The PDK used here is ASAP7 with modified .lib files: the timing, capacitance and power values were changed, while the .lef, .gds and wire RC files are unchanged. All results below are for the modified .lib, and differ from what the original PDK gives.

File: src/rtl/fp_div_normalizer_pkg.sv
// Shared types and constants for the divider normalize-and-pack stage.
// Field offsets describe the packed IEEE-754 single-precision result word.
package fp_div_pkg;
  localparam int FP_EXP_W = 8;
  localparam int FP_MAN_W = 24;
  localparam logic [FP_EXP_W-1:0] FP_EXP_MAX = 8'hFF;

  localparam int RES_W        = 32;
  localparam int RES_SIGN_BIT = 31;
  localparam int RES_EXP_LSB  = 23;
  localparam int RES_FRAC_LSB = 0;

  typedef enum logic [1:0] {IDLE, SHIFT, DONE} state_e;
endpackage

File: src/rtl/fp_div_normalizer_if.sv
// Operand/result handshake bundle; names follow the normalizer's point of view.
interface fp_div_normalizer_if #(
  parameter int EXP_W = 8,
  parameter int MAN_W = 24
) ();
  logic             valid_i;
  logic             ready_o;
  logic             s_i;
  logic [EXP_W-1:0] e_i;
  logic [MAN_W-1:0] q_i;
  logic             valid_o;
  logic             ready_i;
  logic [31:0]      result_o;
  logic             uf_o;
  logic             of_o;

  modport slave (
    input  valid_i, s_i, e_i, q_i, ready_i,
    output ready_o, valid_o, result_o, uf_o, of_o
  );

  modport master (
    output valid_i, s_i, e_i, q_i, ready_i,
    input  ready_o, valid_o, result_o, uf_o, of_o
  );
endinterface

File: src/rtl/fp_pack_single.sv
// Combinational packer: builds {sign, exp, frac}, or a signed zero / signed infinity.
module fp_pack_single
  import fp_div_pkg::*;
#(
  parameter int EXP_W = FP_EXP_W,
  parameter int MAN_W = FP_MAN_W
) (
  input  logic             s,
  input  logic [EXP_W-1:0] e,
  input  logic [MAN_W-2:0] frac,
  input  logic             zero_sel,
  input  logic             inf_sel,
  output logic [RES_W-1:0] word
);
  always_comb begin
    word               = '0;
    word[RES_SIGN_BIT] = s;
    if (inf_sel) begin
      word[RES_EXP_LSB +: EXP_W] = {EXP_W{1'b1}};
    end else if (!zero_sel) begin
      word[RES_EXP_LSB +: EXP_W]   = e;
      word[RES_FRAC_LSB +: MAN_W-1] = frac;
    end
  end
endmodule

File: src/rtl/fp_div_normalizer.sv
// Normalizes the divider quotient one bit per cycle, then packs a single-precision
// result with underflow/overflow flags. One operation in flight at a time.
module fp_div_normalizer
  import fp_div_pkg::*;
#(
  parameter int EXP_W = FP_EXP_W,
  parameter int MAN_W = FP_MAN_W
) (
  input  logic                clk_i,
  input  logic                rst_ni,
  fp_div_normalizer_if.slave  io
);
  localparam logic [EXP_W-1:0] E_ONE = {{(EXP_W-1){1'b0}}, 1'b1};

  state_e           state_q, state_d;
  logic             s_q, s_d;
  logic [EXP_W-1:0] e_q, e_d;
  logic [MAN_W-1:0] q_q, q_d;
  logic [RES_W-1:0] result_q, result_d;
  logic             uf_q, uf_d, of_q, of_d;

  logic             q_zero, e_max, e_zero, norm;
  logic             zero_sel, inf_sel, finish;
  logic [RES_W-1:0] packed_word;

  // Priority: zero quotient, saturated exponent, normalized, exponent exhausted.
  always_comb begin
    q_zero   = (q_q == '0);
    e_max    = (e_q == {EXP_W{1'b1}});
    e_zero   = (e_q == '0);
    norm     = q_q[MAN_W-1];
    inf_sel  = !q_zero && e_max;
    zero_sel = q_zero || (!e_max && !norm && e_zero);
    finish   = q_zero || e_max || norm || e_zero;
  end

  fp_pack_single #(.EXP_W(EXP_W), .MAN_W(MAN_W)) u_pack (
    .s        (s_q),
    .e        (e_q),
    .frac     (q_q[MAN_W-2:0]),
    .zero_sel (zero_sel),
    .inf_sel  (inf_sel),
    .word     (packed_word)
  );

  always_comb begin
    state_d  = state_q;
    s_d      = s_q;
    e_d      = e_q;
    q_d      = q_q;
    result_d = result_q;
    uf_d     = uf_q;
    of_d     = of_q;
    case (state_q)
      IDLE: begin
        if (io.valid_i) begin
          state_d = SHIFT;
          s_d     = io.s_i;
          e_d     = io.e_i;
          q_d     = io.q_i;
        end
      end
      SHIFT: begin
        if (finish) begin
          state_d  = DONE;
          result_d = packed_word;
          of_d     = inf_sel;
          uf_d     = !q_zero && !e_max && !norm;
        end else begin
          q_d = q_q << 1;
          e_d = e_q - E_ONE;
        end
      end
      DONE: begin
        if (io.ready_i) state_d = IDLE;
      end
      default: state_d = IDLE;
    endcase
  end

  always_ff @(posedge clk_i or negedge rst_ni) begin
    if (!rst_ni) begin
      state_q  <= IDLE;
      s_q      <= 1'b0;
      e_q      <= '0;
      q_q      <= '0;
      result_q <= '0;
      uf_q     <= 1'b0;
      of_q     <= 1'b0;
    end else begin
      state_q  <= state_d;
      s_q      <= s_d;
      e_q      <= e_d;
      q_q      <= q_d;
      result_q <= result_d;
      uf_q     <= uf_d;
      of_q     <= of_d;
    end
  end

  assign io.ready_o  = (state_q == IDLE);
  assign io.valid_o  = (state_q == DONE);
  assign io.result_o = result_q;
  assign io.uf_o     = uf_q;
  assign io.of_o     = of_q;
endmodule
File: src/flat_wrapper.sv
// flat-port wrapper written by rule: the top's interface ports become plain ports
module fp_div_normalizer_flat import fp_div_pkg::*;
#(
  parameter int EXP_W = FP_EXP_W,
  parameter int MAN_W = FP_MAN_W
)
  (clk_i, rst_ni, io_valid_i, io_s_i, io_e_i, io_q_i, io_ready_i, io_ready_o, io_valid_o, io_result_o, io_uf_o, io_of_o);
  fp_div_normalizer_if #(.EXP_W(EXP_W), .MAN_W(MAN_W)) io_i ();
  input  logic clk_i;
  input  logic rst_ni;
  input wire logic [$bits(io_i.valid_i)-1:0] io_valid_i;
  input wire logic [$bits(io_i.s_i)-1:0] io_s_i;
  input wire logic [$bits(io_i.e_i)-1:0] io_e_i;
  input wire logic [$bits(io_i.q_i)-1:0] io_q_i;
  input wire logic [$bits(io_i.ready_i)-1:0] io_ready_i;
  output wire logic [$bits(io_i.ready_o)-1:0] io_ready_o;
  output wire logic [$bits(io_i.valid_o)-1:0] io_valid_o;
  output wire logic [$bits(io_i.result_o)-1:0] io_result_o;
  output wire logic [$bits(io_i.uf_o)-1:0] io_uf_o;
  output wire logic [$bits(io_i.of_o)-1:0] io_of_o;
  assign io_i.valid_i = io_valid_i;
  assign io_i.s_i = io_s_i;
  assign io_i.e_i = io_e_i;
  assign io_i.q_i = io_q_i;
  assign io_i.ready_i = io_ready_i;
  assign io_ready_o = io_i.ready_o;
  assign io_valid_o = io_i.valid_o;
  assign io_result_o = io_i.result_o;
  assign io_uf_o = io_i.uf_o;
  assign io_of_o = io_i.of_o;
  fp_div_normalizer #(.EXP_W(EXP_W), .MAN_W(MAN_W)) u_core (.clk_i(clk_i), .rst_ni(rst_ni), .io(io_i));
endmodule
File: config.mk
export PLATFORM = asap7
export DESIGN_NAME = fp_div_normalizer_flat
export DESIGN_NICKNAME = d
export VERILOG_FILES = /design/src/rtl/fp_div_normalizer_pkg.sv /design/src/rtl/fp_div_normalizer_if.sv /design/src/rtl/fp_pack_single.sv /design/src/rtl/fp_div_normalizer.sv /design/src/flat_wrapper.sv
export SDC_FILE = /design/constraint.sdc
export NUM_CORES = 1
export LEC_CHECK = 0
export ABC_AREA = 1
export BC_NLDM_LIB_FILES = /design/modified/asap7sc7p5t_AO_RVT_FF_nldm_211120.lib /design/modified/asap7sc7p5t_INVBUF_RVT_FF_nldm_220122.lib /design/modified/asap7sc7p5t_OA_RVT_FF_nldm_211120.lib /design/modified/asap7sc7p5t_SIMPLE_RVT_FF_nldm_211120.lib /design/modified/asap7sc7p5t_SEQ_RVT_FF_nldm_220123.lib
export BUFFER_PORTS_ARGS = -buffer_cell BUFx2_ASAP7_75t_R
export CAP_MARGIN = 20
export CORE_MARGIN = 1.5
export CORE_UTILIZATION = 30
export CORNER = BC
export CTS_BUF_LIST = BUFx4_ASAP7_75t_R BUFx8_ASAP7_75t_R
export CTS_CLUSTER_DIAMETER = 40
export DETAILED_ROUTE_END_ITERATION = 6
export GPL_TIMING_DRIVEN = 0
export HOLD_SLACK_MARGIN = 2.0
export PLACE_DENSITY_LB_ADDON = 0.08
export REMOVE_ABC_BUFFERS = 1
export SLEW_MARGIN = 20
export SYNTH_ARGS = -nofsm -noshare
export SYNTH_HDL_FRONTEND = slang
export SYNTH_SLANG_ARGS = --single-unit
File: constraint.sdc
# times in ps, capacitances in fF
create_clock -name clk_i -period 170 [get_ports clk_i]
set_input_delay 8.5 -clock clk_i [delete_from_list [all_inputs] [get_ports clk_i]]
set_output_delay 8.5 -clock clk_i [all_outputs]
set_load 1 [all_outputs]
File: asap7_excerpts/config.mk
# From asap7/config.mk (excerpt)
# The design's config.mk overrides what is set with ?=.
export DONT_USE_CELLS          = *x1p*_ASAP7* *xp*_ASAP7*
export DONT_USE_CELLS          += SDF* ICG*
export MIN_ROUTING_LAYER       ?= M2
export MIN_CLK_ROUTING_LAYER   ?= M4
export MAX_ROUTING_LAYER       ?= M7
File: asap7_excerpts/tech.lef
# From asap7/lef/asap7_tech_1x_201209.lef (excerpt)
LAYER M2
  TYPE ROUTING ;
  DIRECTION HORIZONTAL ;
  WIDTH 0.018 ;
  PITCH 0.045 0.036 ;
END M2
LAYER M3
  TYPE ROUTING ;
  DIRECTION VERTICAL ;
  PITCH 0.036 ;
  WIDTH 0.018 ;
END M3
LAYER M4
  TYPE ROUTING ;
  DIRECTION HORIZONTAL ;
  PITCH 0.048 ;
  WIDTH 0.024 ;
END M4
LAYER M5
  TYPE ROUTING ;
  DIRECTION VERTICAL ;
  PITCH 0.048 ;
  WIDTH 0.024 ;
END M5
LAYER M6
  TYPE ROUTING ;
  DIRECTION HORIZONTAL ;
  PITCH 0.064 ;
  WIDTH 0.032 ;
END M6
LAYER M7
  TYPE ROUTING ;
  DIRECTION VERTICAL ;
  PITCH 0.064 ;
  WIDTH 0.032 ;
  TYPE ROUTING ;
  DIRECTION VERTICAL ;
END M7
# From asap7/lef/asap7sc7p5t_28_R_1x_220121a.lef (excerpt)
SITE asap7sc7p5t
  CLASS CORE ;
  SIZE 0.054 BY 0.270 ;
END asap7sc7p5t
File: asap7_excerpts/setRC.tcl
# From asap7/setRC.tcl (excerpt)
# Resistance in kohm and capacitance in fF, per um of wire. Final timing uses extracted values instead.
set_layer_rc -layer M2 -resistance 4.62311E-02 -capacitance 1.84542E-01
set_layer_rc -layer M3 -resistance 3.63251E-02 -capacitance 1.53955E-01
set_layer_rc -layer M4 -resistance 2.03083E-02 -capacitance 1.89434E-01
set_layer_rc -layer M5 -resistance 1.93005E-02 -capacitance 1.71593E-01
set_layer_rc -layer M6 -resistance 1.18619E-02 -capacitance 1.76146E-01
set_layer_rc -layer M7 -resistance 1.25311E-02 -capacitance 1.47030E-01
set_wire_rc -signal -resistance 3.23151E-02 -capacitance 1.73323E-01
set_wire_rc -clock -resistance 5.13971E-02 -capacitance 1.44549E-01
File: asap7_excerpts/modified/cells.lib
/* modified .lib (not the original values) */
/* An excerpt, not the whole library; the values are the modified ones that the flow read. It holds,
   for a selection of cell families, the type with the most total area after synthesis (run 1). It
   also covers part of the worst setup path after synthesis (run 1). Delay tables are given for some
   arcs of that path, cut to the rows and columns near its slews and loads. The other tables are
   samples, cut to their first index points. Units and nominal conditions, the same in each file,
   are given once. Other cells, attributes and tables are omitted. */
/* /design/modified/asap7sc7p5t_AO_RVT_FF_nldm_211120.lib (modified) */
library (asap7sc7p5t_AO_RVT_FF_nldm_211120) {
  delay_model : table_lookup;
  capacitive_load_unit (1,ff);
  leakage_power_unit : "1pW";
  time_unit : "1ps";
  voltage_unit : "1V";
  input_threshold_pct_fall : 50;
  input_threshold_pct_rise : 50;
  nom_voltage : 0.77;
  output_threshold_pct_fall : 50;
  output_threshold_pct_rise : 50;
  slew_lower_threshold_pct_fall : 10;
  slew_lower_threshold_pct_rise : 10;
  slew_upper_threshold_pct_fall : 90;
  slew_upper_threshold_pct_rise : 90;
  lu_table_template (delay_template_7x7_x1) {
    variable_1 : input_net_transition;
    variable_2 : total_output_net_capacitance;
  }
  cell (AO21x1_ASAP7_75t_R) {
    area : 0.08748;
    leakage_power () {
      value : 104.159;
    }
    pin (Y) {
      direction : output;
      function : "(A1 * A2) + (B)";
    }
    pin (A1) {
      direction : input;
      capacitance : 0.427806;
      rise_capacitance : 0.427806;
      fall_capacitance : 0.422002;
    }
    pin (A2) {
      direction : input;
      capacitance : 0.437579;
      rise_capacitance : 0.437579;
      fall_capacitance : 0.437461;
    }
    pin (B) {
      direction : input;
      capacitance : 0.437779;
      rise_capacitance : 0.432504;
      fall_capacitance : 0.437779;
    }
  }
  cell (AOI21x1_ASAP7_75t_R) {
    area : 0.11664;
    pin (Y) {
      direction : output;
      function : "(!A1 * !B) + (!A2 * !B)";
      timing () {
        related_pin : "A1";
        timing_sense : negative_unate;
        timing_type : combinational;
        cell_rise (delay_template_7x7_x1) {
          index_1 ("5, 10");
          index_2 ("0.72, 1.44, 2.88");
          values ( \
            "5.6035, 7.183, 10.2129", \
            "6.44826, 8.05512, 11.1164" \
          );
        }
      }
    }
    pin (A1) {
      direction : input;
      capacitance : 0.855455;
      rise_capacitance : 0.844063;
      fall_capacitance : 0.855455;
    }
    pin (A2) {
      direction : input;
      capacitance : 0.751941;
      rise_capacitance : 0.7513;
      fall_capacitance : 0.751941;
    }
    pin (B) {
      direction : input;
      capacitance : 0.856718;
      rise_capacitance : 0.856718;
      fall_capacitance : 0.855;
    }
  }
}
/* /design/modified/asap7sc7p5t_INVBUF_RVT_FF_nldm_220122.lib (modified) */
library (asap7sc7p5t_INVBUF_RVT_FF_nldm_211120) {
  lu_table_template (delay_template_7x7_x1) {
    variable_1 : input_net_transition;
    variable_2 : total_output_net_capacitance;
  }
  power_lut_template (power_template_7x7_x1) {
    variable_1 : input_transition_time;
    variable_2 : total_output_net_capacitance;
  }
  cell (BUFx2_ASAP7_75t_R) {
    area : 0.0729;
    leakage_power () {
      value : 168.738;
    }
    pin (Y) {
      direction : output;
      function : "A";
    }
    pin (A) {
      direction : input;
      capacitance : 0.496256;
      rise_capacitance : 0.496256;
      fall_capacitance : 0.495967;
    }
  }
  cell (BUFx6f_ASAP7_75t_R) {
    area : 0.1458;
    pin (Y) {
      direction : output;
      function : "A";
      timing () {
        related_pin : "A";
        timing_sense : positive_unate;
        timing_type : combinational;
        cell_rise (delay_template_7x7_x1) {
          index_1 ("5, 10, 20, 40");
          index_2 ("11.52, 23.04");
          values ( \
            "13.2853, 17.8172", \
            "14.5801, 19.1103", \
            "16.7367, 21.2943", \
            "19.756, 24.312" \
          );
        }
      }
    }
    pin (A) {
      direction : input;
      capacitance : 1.14652;
      rise_capacitance : 1.14652;
      fall_capacitance : 1.14347;
    }
  }
  cell (INVx1_ASAP7_75t_R) {
    area : 0.04374;
    leakage_power () {
      value : 40.4441;
    }
    pin (Y) {
      direction : output;
      function : "!A";
      internal_power () {
        related_pin : "A";
        rise_power (power_template_7x7_x1) {
          index_1 ("5, 10, 20");
          index_2 ("0.72, 1.44");
          values ( \
            "0.121769, 0.125411", \
            "0.117243, 0.119434", \
            "0.118824, 0.11968" \
          );
        }
      }
    }
    pin (A) {
      direction : input;
      capacitance : 0.546973;
      rise_capacitance : 0.546942;
      fall_capacitance : 0.546973;
    }
  }
  cell (INVx2_ASAP7_75t_R) {
    area : 0.05832;
    pin (Y) {
      direction : output;
      function : "!A";
      timing () {
        related_pin : "A";
        timing_sense : negative_unate;
        timing_type : combinational;
        cell_fall (delay_template_7x7_x1) {
          index_1 ("5, 10, 20, 40");
          index_2 ("1.44, 2.88");
          values ( \
            "2.59507, 3.59856", \
            "3.24156, 4.46615", \
            "4.07615, 5.71048", \
            "5.11544, 7.32412" \
          );
        }
      }
    }
    pin (A) {
      direction : input;
      capacitance : 1.05636;
      rise_capacitance : 1.05559;
      fall_capacitance : 1.05636;
    }
  }
}
/* /design/modified/asap7sc7p5t_OA_RVT_FF_nldm_211120.lib (modified) */
library (asap7sc7p5t_OA_RVT_FF_nldm_211120) {
  lu_table_template (delay_template_7x7_x1) {
    variable_1 : input_net_transition;
    variable_2 : total_output_net_capacitance;
  }
  power_lut_template (power_template_7x7_x1) {
    variable_1 : input_transition_time;
    variable_2 : total_output_net_capacitance;
  }
  cell (OAI21x1_ASAP7_75t_R) {
    area : 0.11664;
    leakage_power () {
      value : 110.805;
    }
    pin (Y) {
      direction : output;
      function : "(!A1 * !A2) + (!B)";
      timing () {
        related_pin : "A2";
        timing_sense : negative_unate;
        timing_type : combinational;
        cell_fall (delay_template_7x7_x1) {
          index_1 ("5, 10, 20");
          index_2 ("0.72, 1.44, 2.88");
          values ( \
            "3.99146, 4.95644, 6.84821", \
            "4.57593, 5.60487, 7.50666", \
            "5.43761, 6.60023, 8.68797" \
          );
        }
      }
      internal_power () {
        related_pin : "B";
        when : "(!A1 * A2)";
        rise_power (power_template_7x7_x1) {
          index_1 ("5, 10");
          index_2 ("0.72, 1.44");
          values ( \
            "0.291415, 0.29705", \
            "0.284664, 0.288064" \
          );
        }
      }
    }
    pin (A1) {
      direction : input;
      capacitance : 1.07811;
      rise_capacitance : 1.07811;
      fall_capacitance : 1.06568;
    }
    pin (A2) {
      direction : input;
      capacitance : 0.93866;
      rise_capacitance : 0.937521;
      fall_capacitance : 0.93866;
    }
    pin (B) {
      direction : input;
      capacitance : 1.19963;
      rise_capacitance : 1.19909;
      fall_capacitance : 1.19963;
    }
  }
}
/* /design/modified/asap7sc7p5t_SIMPLE_RVT_FF_nldm_211120.lib (modified) */
library (asap7sc7p5t_SIMPLE_RVT_FF_nldm_250407) {
  lu_table_template (delay_template_7x7) {
    variable_1 : input_net_transition;
    variable_2 : total_output_net_capacitance;
  }
  cell (AND2x2_ASAP7_75t_R) {
    area : 0.08748;
    cell_leakage_power : 177.296;
    leakage_power () {
      value : 177.296;
    }
    pin (Y) {
      direction : output;
      function : "(A * B)";
      timing () {
        related_pin : "A";
        timing_sense : positive_unate;
        timing_type : combinational;
        cell_rise (delay_template_7x7) {
          index_1 ("5, 10");
          index_2 ("1.44, 2.88, 5.76");
          values ( \
            "9.82207, 11.5039, 14.4051", \
            "10.4777, 12.1579, 15.0552" \
          );
        }
      }
    }
    pin (A) {
      direction : input;
      capacitance : 0.441111;
      rise_capacitance : 0.441111;
      fall_capacitance : 0.432304;
    }
    pin (B) {
      direction : input;
      capacitance : 0.450069;
      rise_capacitance : 0.449388;
      fall_capacitance : 0.450069;
    }
  }
  cell (NAND2x2_ASAP7_75t_R) {
    area : 0.1458;
    cell_leakage_power : 252.661;
    leakage_power () {
      value : 252.661;
    }
    pin (Y) {
      direction : output;
      function : "(!A) + (!B)";
      timing () {
        related_pin : "B";
        timing_sense : negative_unate;
        timing_type : combinational;
        cell_rise (delay_template_7x7) {
          index_1 ("5, 10, 20");
          index_2 ("1.44, 2.88");
          values ( \
            "4.31293, 5.74089", \
            "5.38762, 6.82849", \
            "6.9158, 8.81606" \
          );
        }
      }
    }
    pin (A) {
      direction : input;
      capacitance : 1.97314;
      rise_capacitance : 1.97314;
      fall_capacitance : 1.91402;
    }
    pin (B) {
      direction : input;
      capacitance : 2.08845;
      rise_capacitance : 2.08487;
      fall_capacitance : 2.08845;
    }
  }
  cell (NOR2x1_ASAP7_75t_R) {
    area : 0.08748;
    cell_leakage_power : 57.7999;
    leakage_power () {
      value : 57.7999;
    }
    pin (Y) {
      direction : output;
      function : "(!A * !B)";
    }
    pin (A) {
      direction : input;
      capacitance : 0.827974;
      rise_capacitance : 0.80009;
      fall_capacitance : 0.827974;
    }
    pin (B) {
      direction : input;
      capacitance : 0.839184;
      rise_capacitance : 0.839184;
      fall_capacitance : 0.837695;
    }
  }
  cell (NOR3x2_ASAP7_75t_R) {
    area : 0.2916;
    pin (Y) {
      direction : output;
      function : "(!A * !B * !C)";
      timing () {
        related_pin : "A";
        timing_sense : negative_unate;
        timing_type : combinational;
        cell_rise (delay_template_7x7) {
          index_1 ("5, 10, 20");
          index_2 ("2.88, 5.76");
          values ( \
            "5.81661, 8.39533", \
            "6.71603, 9.30659", \
            "8.2669, 11.2104" \
          );
        }
      }
    }
    pin (A) {
      direction : input;
      capacitance : 2.20436;
      rise_capacitance : 2.20436;
      fall_capacitance : 2.19636;
    }
    pin (B) {
      direction : input;
      capacitance : 2.15493;
      rise_capacitance : 2.07958;
      fall_capacitance : 2.15493;
    }
    pin (C) {
      direction : input;
      capacitance : 2.00023;
      rise_capacitance : 1.91894;
      fall_capacitance : 2.00023;
    }
  }
  cell (OR2x2_ASAP7_75t_R) {
    area : 0.08748;
    cell_leakage_power : 156.995;
    leakage_power () {
      value : 156.995;
    }
    pin (Y) {
      direction : output;
      function : "(A) + (B)";
    }
    pin (A) {
      direction : input;
      capacitance : 0.413366;
      rise_capacitance : 0.404288;
      fall_capacitance : 0.413366;
    }
    pin (B) {
      direction : input;
      capacitance : 0.41187;
      rise_capacitance : 0.41187;
      fall_capacitance : 0.411459;
    }
  }
  cell (OR4x2_ASAP7_75t_R) {
    area : 0.11664;
    pin (Y) {
      direction : output;
      function : "(A) + (B) + (C) + (D)";
      timing () {
        related_pin : "B";
        timing_sense : positive_unate;
        timing_type : combinational;
        cell_fall (delay_template_7x7) {
          index_1 ("5, 10");
          index_2 ("2.88, 5.76");
          values ( \
            "16.2438, 18.8159", \
            "16.7104, 19.2812" \
          );
        }
      }
    }
    pin (A) {
      direction : input;
      capacitance : 0.473006;
      rise_capacitance : 0.473006;
      fall_capacitance : 0.47218;
    }
    pin (B) {
      direction : input;
      capacitance : 0.442058;
      rise_capacitance : 0.433637;
      fall_capacitance : 0.442058;
    }
    pin (C) {
      direction : input;
      capacitance : 0.440412;
      rise_capacitance : 0.431631;
      fall_capacitance : 0.440412;
    }
    pin (D) {
      direction : input;
      capacitance : 0.453395;
      rise_capacitance : 0.443529;
      fall_capacitance : 0.453395;
    }
  }
  cell (TIEHIx1_ASAP7_75t_R) {
    area : 0.04374;
    cell_leakage_power : 1.72104;
    leakage_power () {
      value : 1.72104;
    }
    pin (H) {
      direction : output;
      function : "1";
    }
  }
  cell (XOR2x2_ASAP7_75t_R) {
    area : 0.16038;
    cell_leakage_power : 331.212;
    leakage_power () {
      value : 331.212;
    }
    pin (Y) {
      direction : output;
      function : "(A * !B) + (!A * B)";
      timing () {
        related_pin : "A";
        timing_sense : non_unate;
        timing_type : combinational;
        cell_rise (delay_template_7x7) {
          index_1 ("5, 10, 20");
          index_2 ("1.44, 2.88");
          values ( \
            "19.9503, 22.183", \
            "21.2175, 23.4539", \
            "23.4215, 25.6597" \
          );
        }
      }
    }
    pin (A) {
      direction : input;
      capacitance : 0.975909;
      rise_capacitance : 0.900345;
      fall_capacitance : 0.975909;
    }
    pin (B) {
      direction : input;
      capacitance : 1.06011;
      rise_capacitance : 1.06011;
      fall_capacitance : 1.0537;
    }
  }
}
/* /design/modified/asap7sc7p5t_SEQ_RVT_FF_nldm_220123.lib (modified) */
library (asap7sc7p5t_SEQ_RVT_FF_nldm_220123) {
  lu_table_template (delay_template_7x7) {
    variable_1 : input_net_transition;
    variable_2 : total_output_net_capacitance;
  }
  power_lut_template (passive_power_template_7x1) {
    variable_1 : input_transition_time;
  }
  cell (DFFASRHQNx1_ASAP7_75t_R) {
    area : 0.37908;
    leakage_power () {
      value : 282.193;
    }
    pin (QN) {
      direction : output;
      function : "IQN";
      timing () {
        related_pin : "CLK";
        timing_sense : non_unate;
        timing_type : rising_edge;
        cell_rise (delay_template_7x7) {
          index_1 ("5, 10, 20");
          index_2 ("2.88, 5.76");
          values ( \
            "31.0246, 37.5089", \
            "32.0484, 38.5313", \
            "33.8625, 40.3475" \
          );
        }
      }
    }
    pin (CLK) {
      direction : input;
      capacitance : 0.367301;
      rise_capacitance : 0.367301;
      fall_capacitance : 0.367159;
      internal_power () {
        when : "(!D * !RESETN * !SETN * !QN)";
        rise_power (passive_power_template_7x1) {
          index_1 ("5, 10, 20");
          values ( \
            "0.34119, 0.336253, 0.331471" \
          );
        }
      }
    }
    pin (D) {
      direction : input;
      capacitance : 0.455103;
      rise_capacitance : 0.455103;
      fall_capacitance : 0.452973;
    }
    pin (RESETN) {
      direction : input;
      capacitance : 0.586124;
      rise_capacitance : 0.586124;
      fall_capacitance : 0.584221;
    }
    pin (SETN) {
      direction : input;
      capacitance : 0.850056;
      rise_capacitance : 0.84834;
      fall_capacitance : 0.850056;
    }
    ff (IQN,IQNN) {
      clear : "!SETN";
      clocked_on : "CLK";
      next_state : "!D";
      preset : "!RESETN";
    }
  }
}
(results with the modified .lib)
Word-level counts from Yosys, hierarchy flattened
Index checks and enable logic that the tools add are counted.
Operators by class
  add/sub/neg operators: 1
  equal/unequal tests: 7
  mux-type cells: 13
  reductions and logical operators: 20
Operators with widths (count)
  24-bit two-way mux: 2
  24-bit case mux with 2 select lines: 1
  31-bit two-way mux: 1
  24-bit logical NOT: 1
  8-bit two-way mux: 3
  23-bit two-way mux: 1
  8-bit case mux with 2 select lines: 1
  8-bit == test, second input constant: 1
  8-bit logical NOT: 1
  8-bit by 1-bit subtractor with 8-bit output, second input constant: 1
  2-bit two-way mux: 3
  2-bit != test, second input constant: 3
  2-bit case mux with 3 select lines: 1
  3-bit AND reduction: 2
  1-bit logical AND: 5
  1-bit logical OR: 4
  2-bit AND reduction: 2
  1-bit logical NOT: 3
  2-bit by 1-bit == test with 1-bit output, second input constant: 1
  2-bit == test, second input constant: 1
  2-bit logical NOT: 1
  2-bit by 1-bit != test with 1-bit output, second input constant: 1
  2-bit nonzero test: 1
Storage, ports and cells
  register bits: 69
  input bits: 37
  output and inout port bits: 36
  logic and storage cells: 48

Logic depth before layout (Yosys ltp)
Gate-level depths: netlist (run 1).
  depth after elaboration: 7
  mapped depth: 10
  depth with buffers taken out: 9

Hierarchy
Synthesis (run 1) repeated with hierarchy kept, for this count alone.
Second synthesis, totals
  cell total of the unflattened synthesis: 556
  area, all modules: 72.856 µm²
By module, submodules not included
  fp_div_normalizer: times used 1, cells each 485, area each 62.140 µm², sequential area each 26.157 µm²
  fp_pack_single: times used 1, cells each 71, area each 10.716 µm², sequential area each 0.000 µm²

Worst setup path before layout (run 1)
Ideal clock, no wire load.
  path type: reg2reg
  from: register u_core.e_q[2]
  to: register u_core.e_q[0]
  library setup time: 9.7 ps
  arrival time: 116.6 ps
  data required time: 160.3 ps
  path slack: 43.7 ps
  cell stages (with the launch flop): 10
  buffers on the path: 2
  period minus slack after synthesis: 126.3 ps
  path through: DFFASRHQNx1 > NAND2x2 > OR4x2 > NOR3x2 > INVx2 > AOI21x1 > BUFx6f > BUFx12f > OAI21x1 > NAND2x2
On the way
  word-level cells in the longest chain between the ends: 6
  elaborated cells on any way between the ends: 7
  classes of those cells: eq/ne: 2; reduce/logical: 5
RTL lines
  start: declaration: line fp_div_normalizer.sv:17  | logic [EXP_W-1:0] e_q, e_d;
  start signal: assignment: line fp_div_normalizer.sv:85  | e_q <= '0;
  start signal: assignment: line fp_div_normalizer.sv:93  | e_q <= e_d;
  8-bit == test: line fp_div_normalizer.sv:29  | e_max = (e_q == {EXP_W{1'b1}});
  1-bit logical OR (2 in series): line fp_div_normalizer.sv:34  | finish = q_zero || e_max || norm || e_zero;
  1-bit logical OR (*): line fp_div_normalizer.sv:34
  2-bit != test (no line) (*)
  3-bit AND reduction (no line) (*)
Every way passes the cells marked *; elsewhere a longest branch is shown, timed or not.
A chain may end at the register's enable or synchronous reset.

Worst setup path after layout (run 1)
  from: register u_core.e_q[2]
  to: register u_core.q_q[16]
On the way
  word-level cells in the longest chain between the ends: 6
  elaborated cells on any way between the ends: 7
  classes of those cells: eq/ne: 2; reduce/logical: 5
RTL lines
  8-bit == test: line fp_div_normalizer.sv:29
  1-bit logical OR (2 in series): line fp_div_normalizer.sv:34
  1-bit logical OR (*): line fp_div_normalizer.sv:34
  2-bit != test (no line) (*)
  3-bit AND reduction (no line) (*)
  end signal: assignment: line fp_div_normalizer.sv:94  | q_q <= q_d;
  end: declaration: line fp_div_normalizer.sv:18  | logic [MAN_W-1:0] q_q, q_d;
Marked as above.

Cells and area after synthesis (run 1), for the excerpt's cell types
Instances and area
  DFFASRHQNx1: count 69, area of all instances 26.157 µm²
  OAI21x1: count 83, area of all instances 9.681 µm²
  INVx1: count 100, area of all instances 4.374 µm²
  NAND2x2: count 27, area of all instances 3.937 µm²
  NOR2x1: count 40, area of all instances 3.499 µm²
  AO21x1: count 29, area of all instances 2.537 µm²
  BUFx2: count 18, area of all instances 1.312 µm²
  OR2x2: count 9, area of all instances 0.787 µm²
  XOR2x2: count 3, area of all instances 0.481 µm²
  BUFx6f: count 3, area of all instances 0.437 µm²
  AOI21x1: count 3, area of all instances 0.350 µm²
  NOR3x2: count 1, area of all instances 0.292 µm²
  AND2x2: count 3, area of all instances 0.262 µm²
  OR4x2: count 1, area of all instances 0.117 µm²
  INVx2: count 1, area of all instances 0.058 µm²
  TIEHIx1: count 1, area of all instances 0.044 µm²
  other types (11): count 83, area of all instances 9.477 µm²
  total: count 474, area of all instances 63.802 µm²

Slew, load and delay along the worst setup path after synthesis (run 1)
Ideal clock, no wire load.
Launch
  path type: reg2reg
  clock arrival at the launching flip-flop: 0.0 ps
Arc by arc
  DFFASRHQNx1: timing arc CLK -> QN, edges rise -> rise, input slew 0.0 ps, fanout 6, load capacitance 4.86 fF, cell delay 34.4 ps
  NAND2x2: timing arc A -> Y, edges rise -> fall, input slew 25.9 ps, fanout 3, load capacitance 2.22 fF, cell delay 6.2 ps
  OR4x2: timing arc B -> Y, edges fall -> fall, input slew 8.0 ps, fanout 4, load capacitance 4.41 fF, cell delay 17.9 ps
  NOR3x2: timing arc A -> Y, edges fall -> rise, input slew 9.7 ps, fanout 5, load capacitance 4.72 fF, cell delay 8.3 ps
  INVx2: timing arc A -> Y, edges rise -> fall, input slew 13.9 ps, fanout 2, load capacitance 1.79 fF, cell delay 3.9 ps
  AOI21x1: timing arc A1 -> Y, edges fall -> rise, input slew 4.5 ps, fanout 1, load capacitance 1.15 fF, cell delay 6.5 ps
  BUFx6f: timing arc A -> Y, edges rise -> rise, input slew 11.3 ps, fanout 10, load capacitance 13.69 fF, cell delay 15.7 ps
  BUFx12f: timing arc A -> Y, edges rise -> rise, input slew 14.4 ps, fanout 10, load capacitance 9.38 fF, cell delay 13.1 ps
  OAI21x1: timing arc A2 -> Y, edges rise -> fall, input slew 7.8 ps, fanout 1, load capacitance 2.09 fF, cell delay 6.2 ps
  NAND2x2: timing arc B -> Y, edges fall -> rise, input slew 10.4 ps, fanout 1, load capacitance 0.46 fF, cell delay 4.4 ps
At the end point
  arrival time: 116.6 ps
  data required time: 160.3 ps
  path slack: 43.7 ps

(results with the modified .lib)
==> reports/metrics.cfg, run 1 <==
[run_status]
outcome = finished clean

[timing]
finalCritPeriodShare_pct = 95.8
grt_setup_unrepaired = false
setup_viol = 0
hold_ws_ps = 7.15
skew_ps = 2.41
clock.fmax_ghz = 6.14
setup_slack_ps = 7.16
slew_violations = 0
hold_viol = 0
fin_crit_ps = 163
worst_pin_slew_ps = 164
slew_headroom_pct = 48.8

[logic_synthesis]
synth.most_common_cell = INVx1
synth_commonest_cells = INVx1, OAI21x1, DFFASRHQNx1
synth_top_area_share_pct = 41.0
synth_simple_gate_area_share_pct = 21.2
synth.distinct_cells = 27
seq_area_frac_synth_pct = 41.0
synth_compound_area_share_pct = 25.7
synthAdderAreaFrac_pct = 0
yosys_warnings = 1
synthCells = 474
async_flop_share_pct = 100
yosys_most_used_dff = DFFASRHQNx1
synth-xor-area-share_pct = 0.754
yosysTopAreaCell = DFFASRHQNx1
avgSynthCellArea_um2 = 0.135
synth_area_leaders = DFFASRHQNx1, OAI21x1, INVx1, NAND2x2, NAND2x1
syn_area_um2 = 63.8
synth_comb_area_leader = compound AO/OA/AOI/OAI gates
ys_seq_elements = 69

[pwr]
p_leak_nw = 62.5
sw_frac_of_total_pct = 48.2
p_comb_share_pct = 61.6
ir_drop_uv = 9750
intPower_mw = 1.97
clkPwrFrac_pct = 8.8
p_switching_mw = 1.83
p_per_area_nw_per_um2 = 46100
power_frac_seq_pct = 29.5

[drt]
route.vias.total = 4580
drt_wl_total_um = 1400
drc = 0
wl_per_cell_um = 1.77
ant_nets = 0
first_pass_iters = 4
vias_per_cell = 5.78
drtIter0Drc = 75

[cts]
root_buffer = BUFx4
clock_tree.buffer_depth = 2
clkLatencyLatePin_ps = 38
cts_tree = built
clock_sinks = 69
cts_buffers = 9
cts_max_level = 3
clkTransAtPathRegs_ps = 12

[layout]
final_cell_area_um2 = 82.6
antennaDiodeCount = 0
fin_nets = 719
drive_above_1_share_pct = 32.2
syn_to_final_growth_pct = 29.4
finalNonFillerCells = 792
fillerInstances = 1121

[critical_path]
worst-setup-path-type = flip-flop to flip-flop
cp-end-kind = flip-flop
worstPathArrival_ps = 191
required_ps = 198
reg2reg_depth = 10
path_max_fanout = 15
start_kind = flip-flop
regToRegSetupSlack_ps = 7

[floorplan]
core_area_um2 = 208
die_area_um2 = 309
fp-row-count = 53
die_h_um = 17.6
ios = 73
fp.dieW_um = 17.6
start_util_pct = 30.7

[global_routing]
grt_overflow = 0
grt.total_usage_pct = 5.72
grt_pass1_wl_um = 2220
grt_pass1_vias = 4499
grt_max_degree = 70

[place]
dp_cells = 703
post-place-ws_ps = -13.5
place.gp.congestion = 0.542
hpwlAfterDp_um = 976
dpl_cell_area_um2 = 75.2
io_buffers = 72

[hold_path]
hold_path.class = primary input to flip-flop
min_path_cells = 7

[flow_run]
maxCapViolations = 0

## kinds of logic (layout without fill, tap and decap cells)
group | count (synthesis) | after routing
xor+xnor | 3 | 3
other cells | 1 | 69
simple gates | 131 | 131
buf+inv | 128 | 271
flops | 69 | 69
compound gates | 142 | 143
## power groups by stage
stage	Clock (mW)	Combinational, mW	Sequential, mW
6_report	0.336	2.35	1.13
5_1_grt	0.368	2.49	1.15
4_1_cts	0.347	2.36	1.13
3_5_place_dp	0	2.33	1.14
3_3_place_gp	0	2.05	1.20
2_1_floorplan	0	1.80	1.11
## final cells by class
cell class	instances	area, um^2	area share, %
clock inverter	1	0.0583	0.0706
tap	106	3.09	3.74
inverter	101	4.43	5.37
sequential	69	26.2	31.7
clock buffer	14	1.65	2.00
tie	69	3.02	3.66
timing repair buffer	155	13.5	16.3
multi-input combinational	277	30.7	37.2
## state kept, by name, indices dropped and copies added, names as in the netlist
| register | count |
|---|---|
| u_core.s_q | 1 |
| u_core.io.uf_o | 1 |
| u_core.q_q | 24 |
| u_core.io.result_o | 32 |
| u_core.e_q | 8 |
| u_core.io.of_o | 1 |
| u_core.state_q | 2 |
## final timing paths
kind | start | end
min in group asynchronous | rst_ni | u_core.io.result_o[21]
max in group asynchronous | rst_ni | u_core.io.result_o[1]
hold reg to reg | u_core.io.result_o[1] | u_core.io.result_o[1]
setup / recovery | u_core.e_q[2] | u_core.q_q[16]
hold / removal | io_e_i[6] | u_core.e_q[6]
setup reg to reg | u_core.e_q[2] | u_core.q_q[16]
## cells in the final DEF, fill, tap and decap left out
cell / instances
INVx1: 100
AND2x2: 3
AO21x1: 29
OA22x2: 1
OR2x2: 9
NOR2x1: 40
AOI21x1: 3
BUFx12f: 4
BUFx8: 3
XOR2x2: 3
AND3x1: 1
OA21x2: 2
BUFx16f: 5
NAND2x1: 41
BUFx3: 1
DFFASRHQNx1: 69
OR4x2: 1
NAND2x2: 28
OR4x1: 2
BUFx2: 144
INVx2: 2
OAI22x1: 23
OR3x1: 2
NOR3x1: 2
NOR3x2: 2
AO21x2: 1
OAI21x1: 84
BUFx12: 1
TIEHIx1: 69
BUFx4: 11
## repair_timing
action / CTS / global route
cloned: 0 / 1
hold buffers: 71 / 1
gates resized for setup: 0 / 2
hold endpoints to repair: 34 / 1
setup buffers: 1 / 0
setup endpoints to repair: 17 / 38
## metrics by stage
step | TNS (ps) | power [mW] | utilization (%)
4_1_cts | 0 | 3.84 | 39.5
3_5_place_dp | -146 | 3.46 | 36.2
5_1_grt | 0 | 4.01 | 39.7
6_report | 0 | 3.81 | 39.7
3_3_place_gp | -10924 | 3.25 | 34.8
2_1_floorplan | -6056 | 2.91 | -
## layer usage
layer  vias up  wire [um]  global-route usage [%]
M1        1821          -                       -
M2        2531        607                    13.2
M3         179        660                    11.0
M4          49         79                    1.62
M5           0         56                    2.15
M6           0          0                       0
M7           -          0                       0
## critical path, cell delays in order (launching register included)
cell         delay (ps)
DFFASRHQNx1          39
NAND2x2               7
OR4x2                18
NOR3x2               11
INVx2                 5
AOI21x1               8
BUFx12               17
BUFx12f              13
BUFx12f              13
OAI21x1               8
NAND2x2               4
(Power assumes the default switching activity.)
==> run 2, diff against run 1 <==
--- a/config.mk
+++ b/config.mk
@@ -18,6 +18,7 @@
 export GPL_TIMING_DRIVEN = 0
 export HOLD_SLACK_MARGIN = 2.0
 export PLACE_DENSITY_LB_ADDON = 0.08
+export RECOVER_POWER = 100
 export REMOVE_ABC_BUFFERS = 1
 export SLEW_MARGIN = 20
 export SYNTH_ARGS = -nofsm -noshare
==> constraint.sdc (replaced) <==
# times in ps, capacitances in fF
create_clock -name clk_i -period 210 [get_ports clk_i]
set_input_delay 10.5 -clock clk_i [delete_from_list [all_inputs] [get_ports clk_i]]
set_output_delay 10.5 -clock clk_i [all_outputs]
set_load 1 [all_outputs]
(results with the modified .lib)
==> reports/metrics.cfg, run 2 (synthesis gave the netlist of run 1 again) <==
[hold_path]
hold_path.class = primary input to flip-flop

[cts]
clkLatencyLatePin_ps = 38  ; about the same
clkTransAtPathRegs_ps = 12  ; about the same
cts_buffers = 9  ; unchanged
postCtsSetupRepairBufs = 0  ; -1
post_cts_resize_count = 0  ; unchanged
cts_max_level = 3  ; unchanged
root_buffer = BUFx4
clock_tree.buffer_depth = 2  ; unchanged
clock_sinks = 69  ; unchanged
cts_tree = built

[timing]
hold_ws_ps = 5.18  ; -1.97 ps
worst_pin_slew_ps = 163  ; -1.07 ps
slew_violations = 0  ; unchanged
finalCritPeriodShare_pct = 90.9  ; -4.9 points
skew_ps = 2.31  ; -0.0990 ps
slew_headroom_pct = 49.1  ; +0.33 points
grt_setup_unrepaired = false
fin_crit_ps = 191  ; +28.1 ps
hold_viol = 0  ; unchanged
setup_viol = 0  ; unchanged
clock.fmax_ghz = 5.24  ; -15%

[pwr]
p_comb_share_pct = 60.7  ; -0.9 points
p_switching_mw = 1.46  ; -20%
power_frac_seq_pct = 30.3  ; +0.8 points
total_power_mw = 3.01  ; -21%
ir_drop_uv = 6630  ; -32%
intPower_mw = 1.55  ; -22%
clkPwrFrac_pct = 9.0  ; +0.2 points
p_leak_nw = 60.0  ; -4.0%
p_per_area_nw_per_um2 = 37000  ; -20%
sw_frac_of_total_pct = 48.6  ; +0.39 points

[global_routing]
grt.total_usage_pct = 5.72  ; unchanged
busiest_layer = M2
grt_pass1_wl_um = 2220  ; about the same
use_m3_pct = 11.0  ; about the same
grt_max_degree = 70  ; unchanged
use_m2_pct = 13.2  ; -0.024 points
grt_overflow = 0  ; unchanged
use_m4_pct = 1.66  ; +0.038 points
grt_pass1_vias = 4490  ; -0.20%

[layout]
fin_nets = 715  ; -0.56%
syn_to_final_growth_pct = 27.3
layout_commonest_cell = BUFx2
antennaDiodeCount = 0  ; unchanged
drive_above_1_share_pct = 31.7  ; -0.54 points
final_cell_mix = BUFx2, INVx1, OAI21x1
largest_register_ffs = 32  ; unchanged

[critical_path]
worst-setup-path-type = flip-flop to flip-flop
cp-end-kind = flip-flop
crit_path_cell_trace = INVx1 -> NAND2x1 -> BUFx16f -> AOI21x1 -> BUFx2 -> BUFx12f -> BUFx12f -> OAI21x1 -> NAND2x2
worstPathArrival_ps = 219  ; +28 ps
path_max_fanout = 23  ; +8
slowest_stage = BUFx2
cp_top_family = buffers and inverters
required_ps = 238  ; +40 ps
cpMostUsedCell = BUFx12f
cpPeakStageDelay_ps = 29  ; -9 ps
worst-path-buf-inv = 5  ; +1
start_kind = flip-flop

[drt]
vias_per_cell = 5.78  ; about the same
drt_wl_total_um = 1390  ; -1.3%
first_pass_iters = 3  ; -1
drtIter0Drc = 72  ; -4.0%
route.vias.total = 4553  ; -0.59%
wl_per_cell_um = 1.76  ; -0.78%
ant_nets = 0  ; unchanged
drc = 0  ; unchanged

[flow_run]
maxCapViolations = 0  ; unchanged

[floorplan]
start_util_pct = 30.7  ; unchanged
die_h_um = 17.6  ; unchanged
fp-row-count = 53  ; unchanged
die_area_um2 = 309  ; unchanged
fp.dieW_um = 17.6  ; unchanged
ios = 73  ; unchanged
core_area_um2 = 208  ; unchanged

[place]
io_buffers = 72  ; unchanged
place.gp.congestion = 0.542  ; unchanged
hpwlAfterDp_um = 976  ; unchanged

[run_status]
outcome = finished clean

==> run 2: power groups by stage <==
stage | logic, mW | clock network [mW] | registers, mW
finish | 1.83 | 0.271 | 0.909
global route | 1.95 | 0.298 | 0.926
CTS | 1.91 | 0.281 | 0.912
detailed placement | 1.88 | 0 | 0.923
global placement | 1.74 | 0 | 0.920
floorplan | 1.46 | 0 | 0.899
==> run 2: through the flow <==
stage	setup WS (ps)	TNS, ps	instance area, um^2	utilization [%]	instances
6_report	19.1	0	81.2	39.1	788
5_1_grt	9.28	0	81.2	39.1	788
4_1_cts	23.8	0	81.9	39.4	787
3_5_place_dp	26.5	0	75.2	36.2	703
3_3_place_gp	-156	-8271	72.3	34.8	693
2_1_floorplan	-74.9	-3641	64.0	-	515
==> run 2: layer usage <==
layer | vias up | wire, um
M7 | - | 0
M6 | 0 | 0
M4 | 49 | 79
M3 | 169 | 652
M1 | 1812 | -
M2 | 2523 | 598
M5 | 0 | 55
==> run 2: worst paths after layout <==
path,start,end,slack [ps],depth (start not counted)
max,u_core.state_q[0],u_core.q_q[16],19,9
min,io_valid_i,u_core.q_q[0],5,6
max reg2reg,u_core.state_q[0],u_core.q_q[16],19,9
min reg2reg,u_core.io.result_o[1],u_core.io.result_o[1],23,1
max in group asynchronous,rst_ni,u_core.q_q[4],168,1
min in group asynchronous,rst_ni,u_core.s_q,13,1
==> run 2: final cells by class <==
type	count	area, um^2
Tap cell	106	3.09
Tie cell	69	3.02
Sequential cell	69	26.2
Inverter	101	4.43
Clock buffer	14	1.65
Multi-Input combinational cell	276	30.4
Fill cell	1127	127
Clock inverter	1	0.0583
Timing Repair Buffer	152	12.5
==> run 2: worst register-to-register path, stage delays in order, from the launching register on <==
cell         delay (ps)
DFFASRHQNx1          29
INVx1                 9
NAND2x1              20
BUFx16f              23
AOI21x1              20
BUFx2                29
BUFx12f              18
BUFx12f              15
OAI21x1              13
NAND2x2               5
==> run 2: what timing repair did <==
action                                 CTS  global route
hold buffers                            69             1
setup endpoints to repair                0             0
endpoints found under the hold margin   34             1
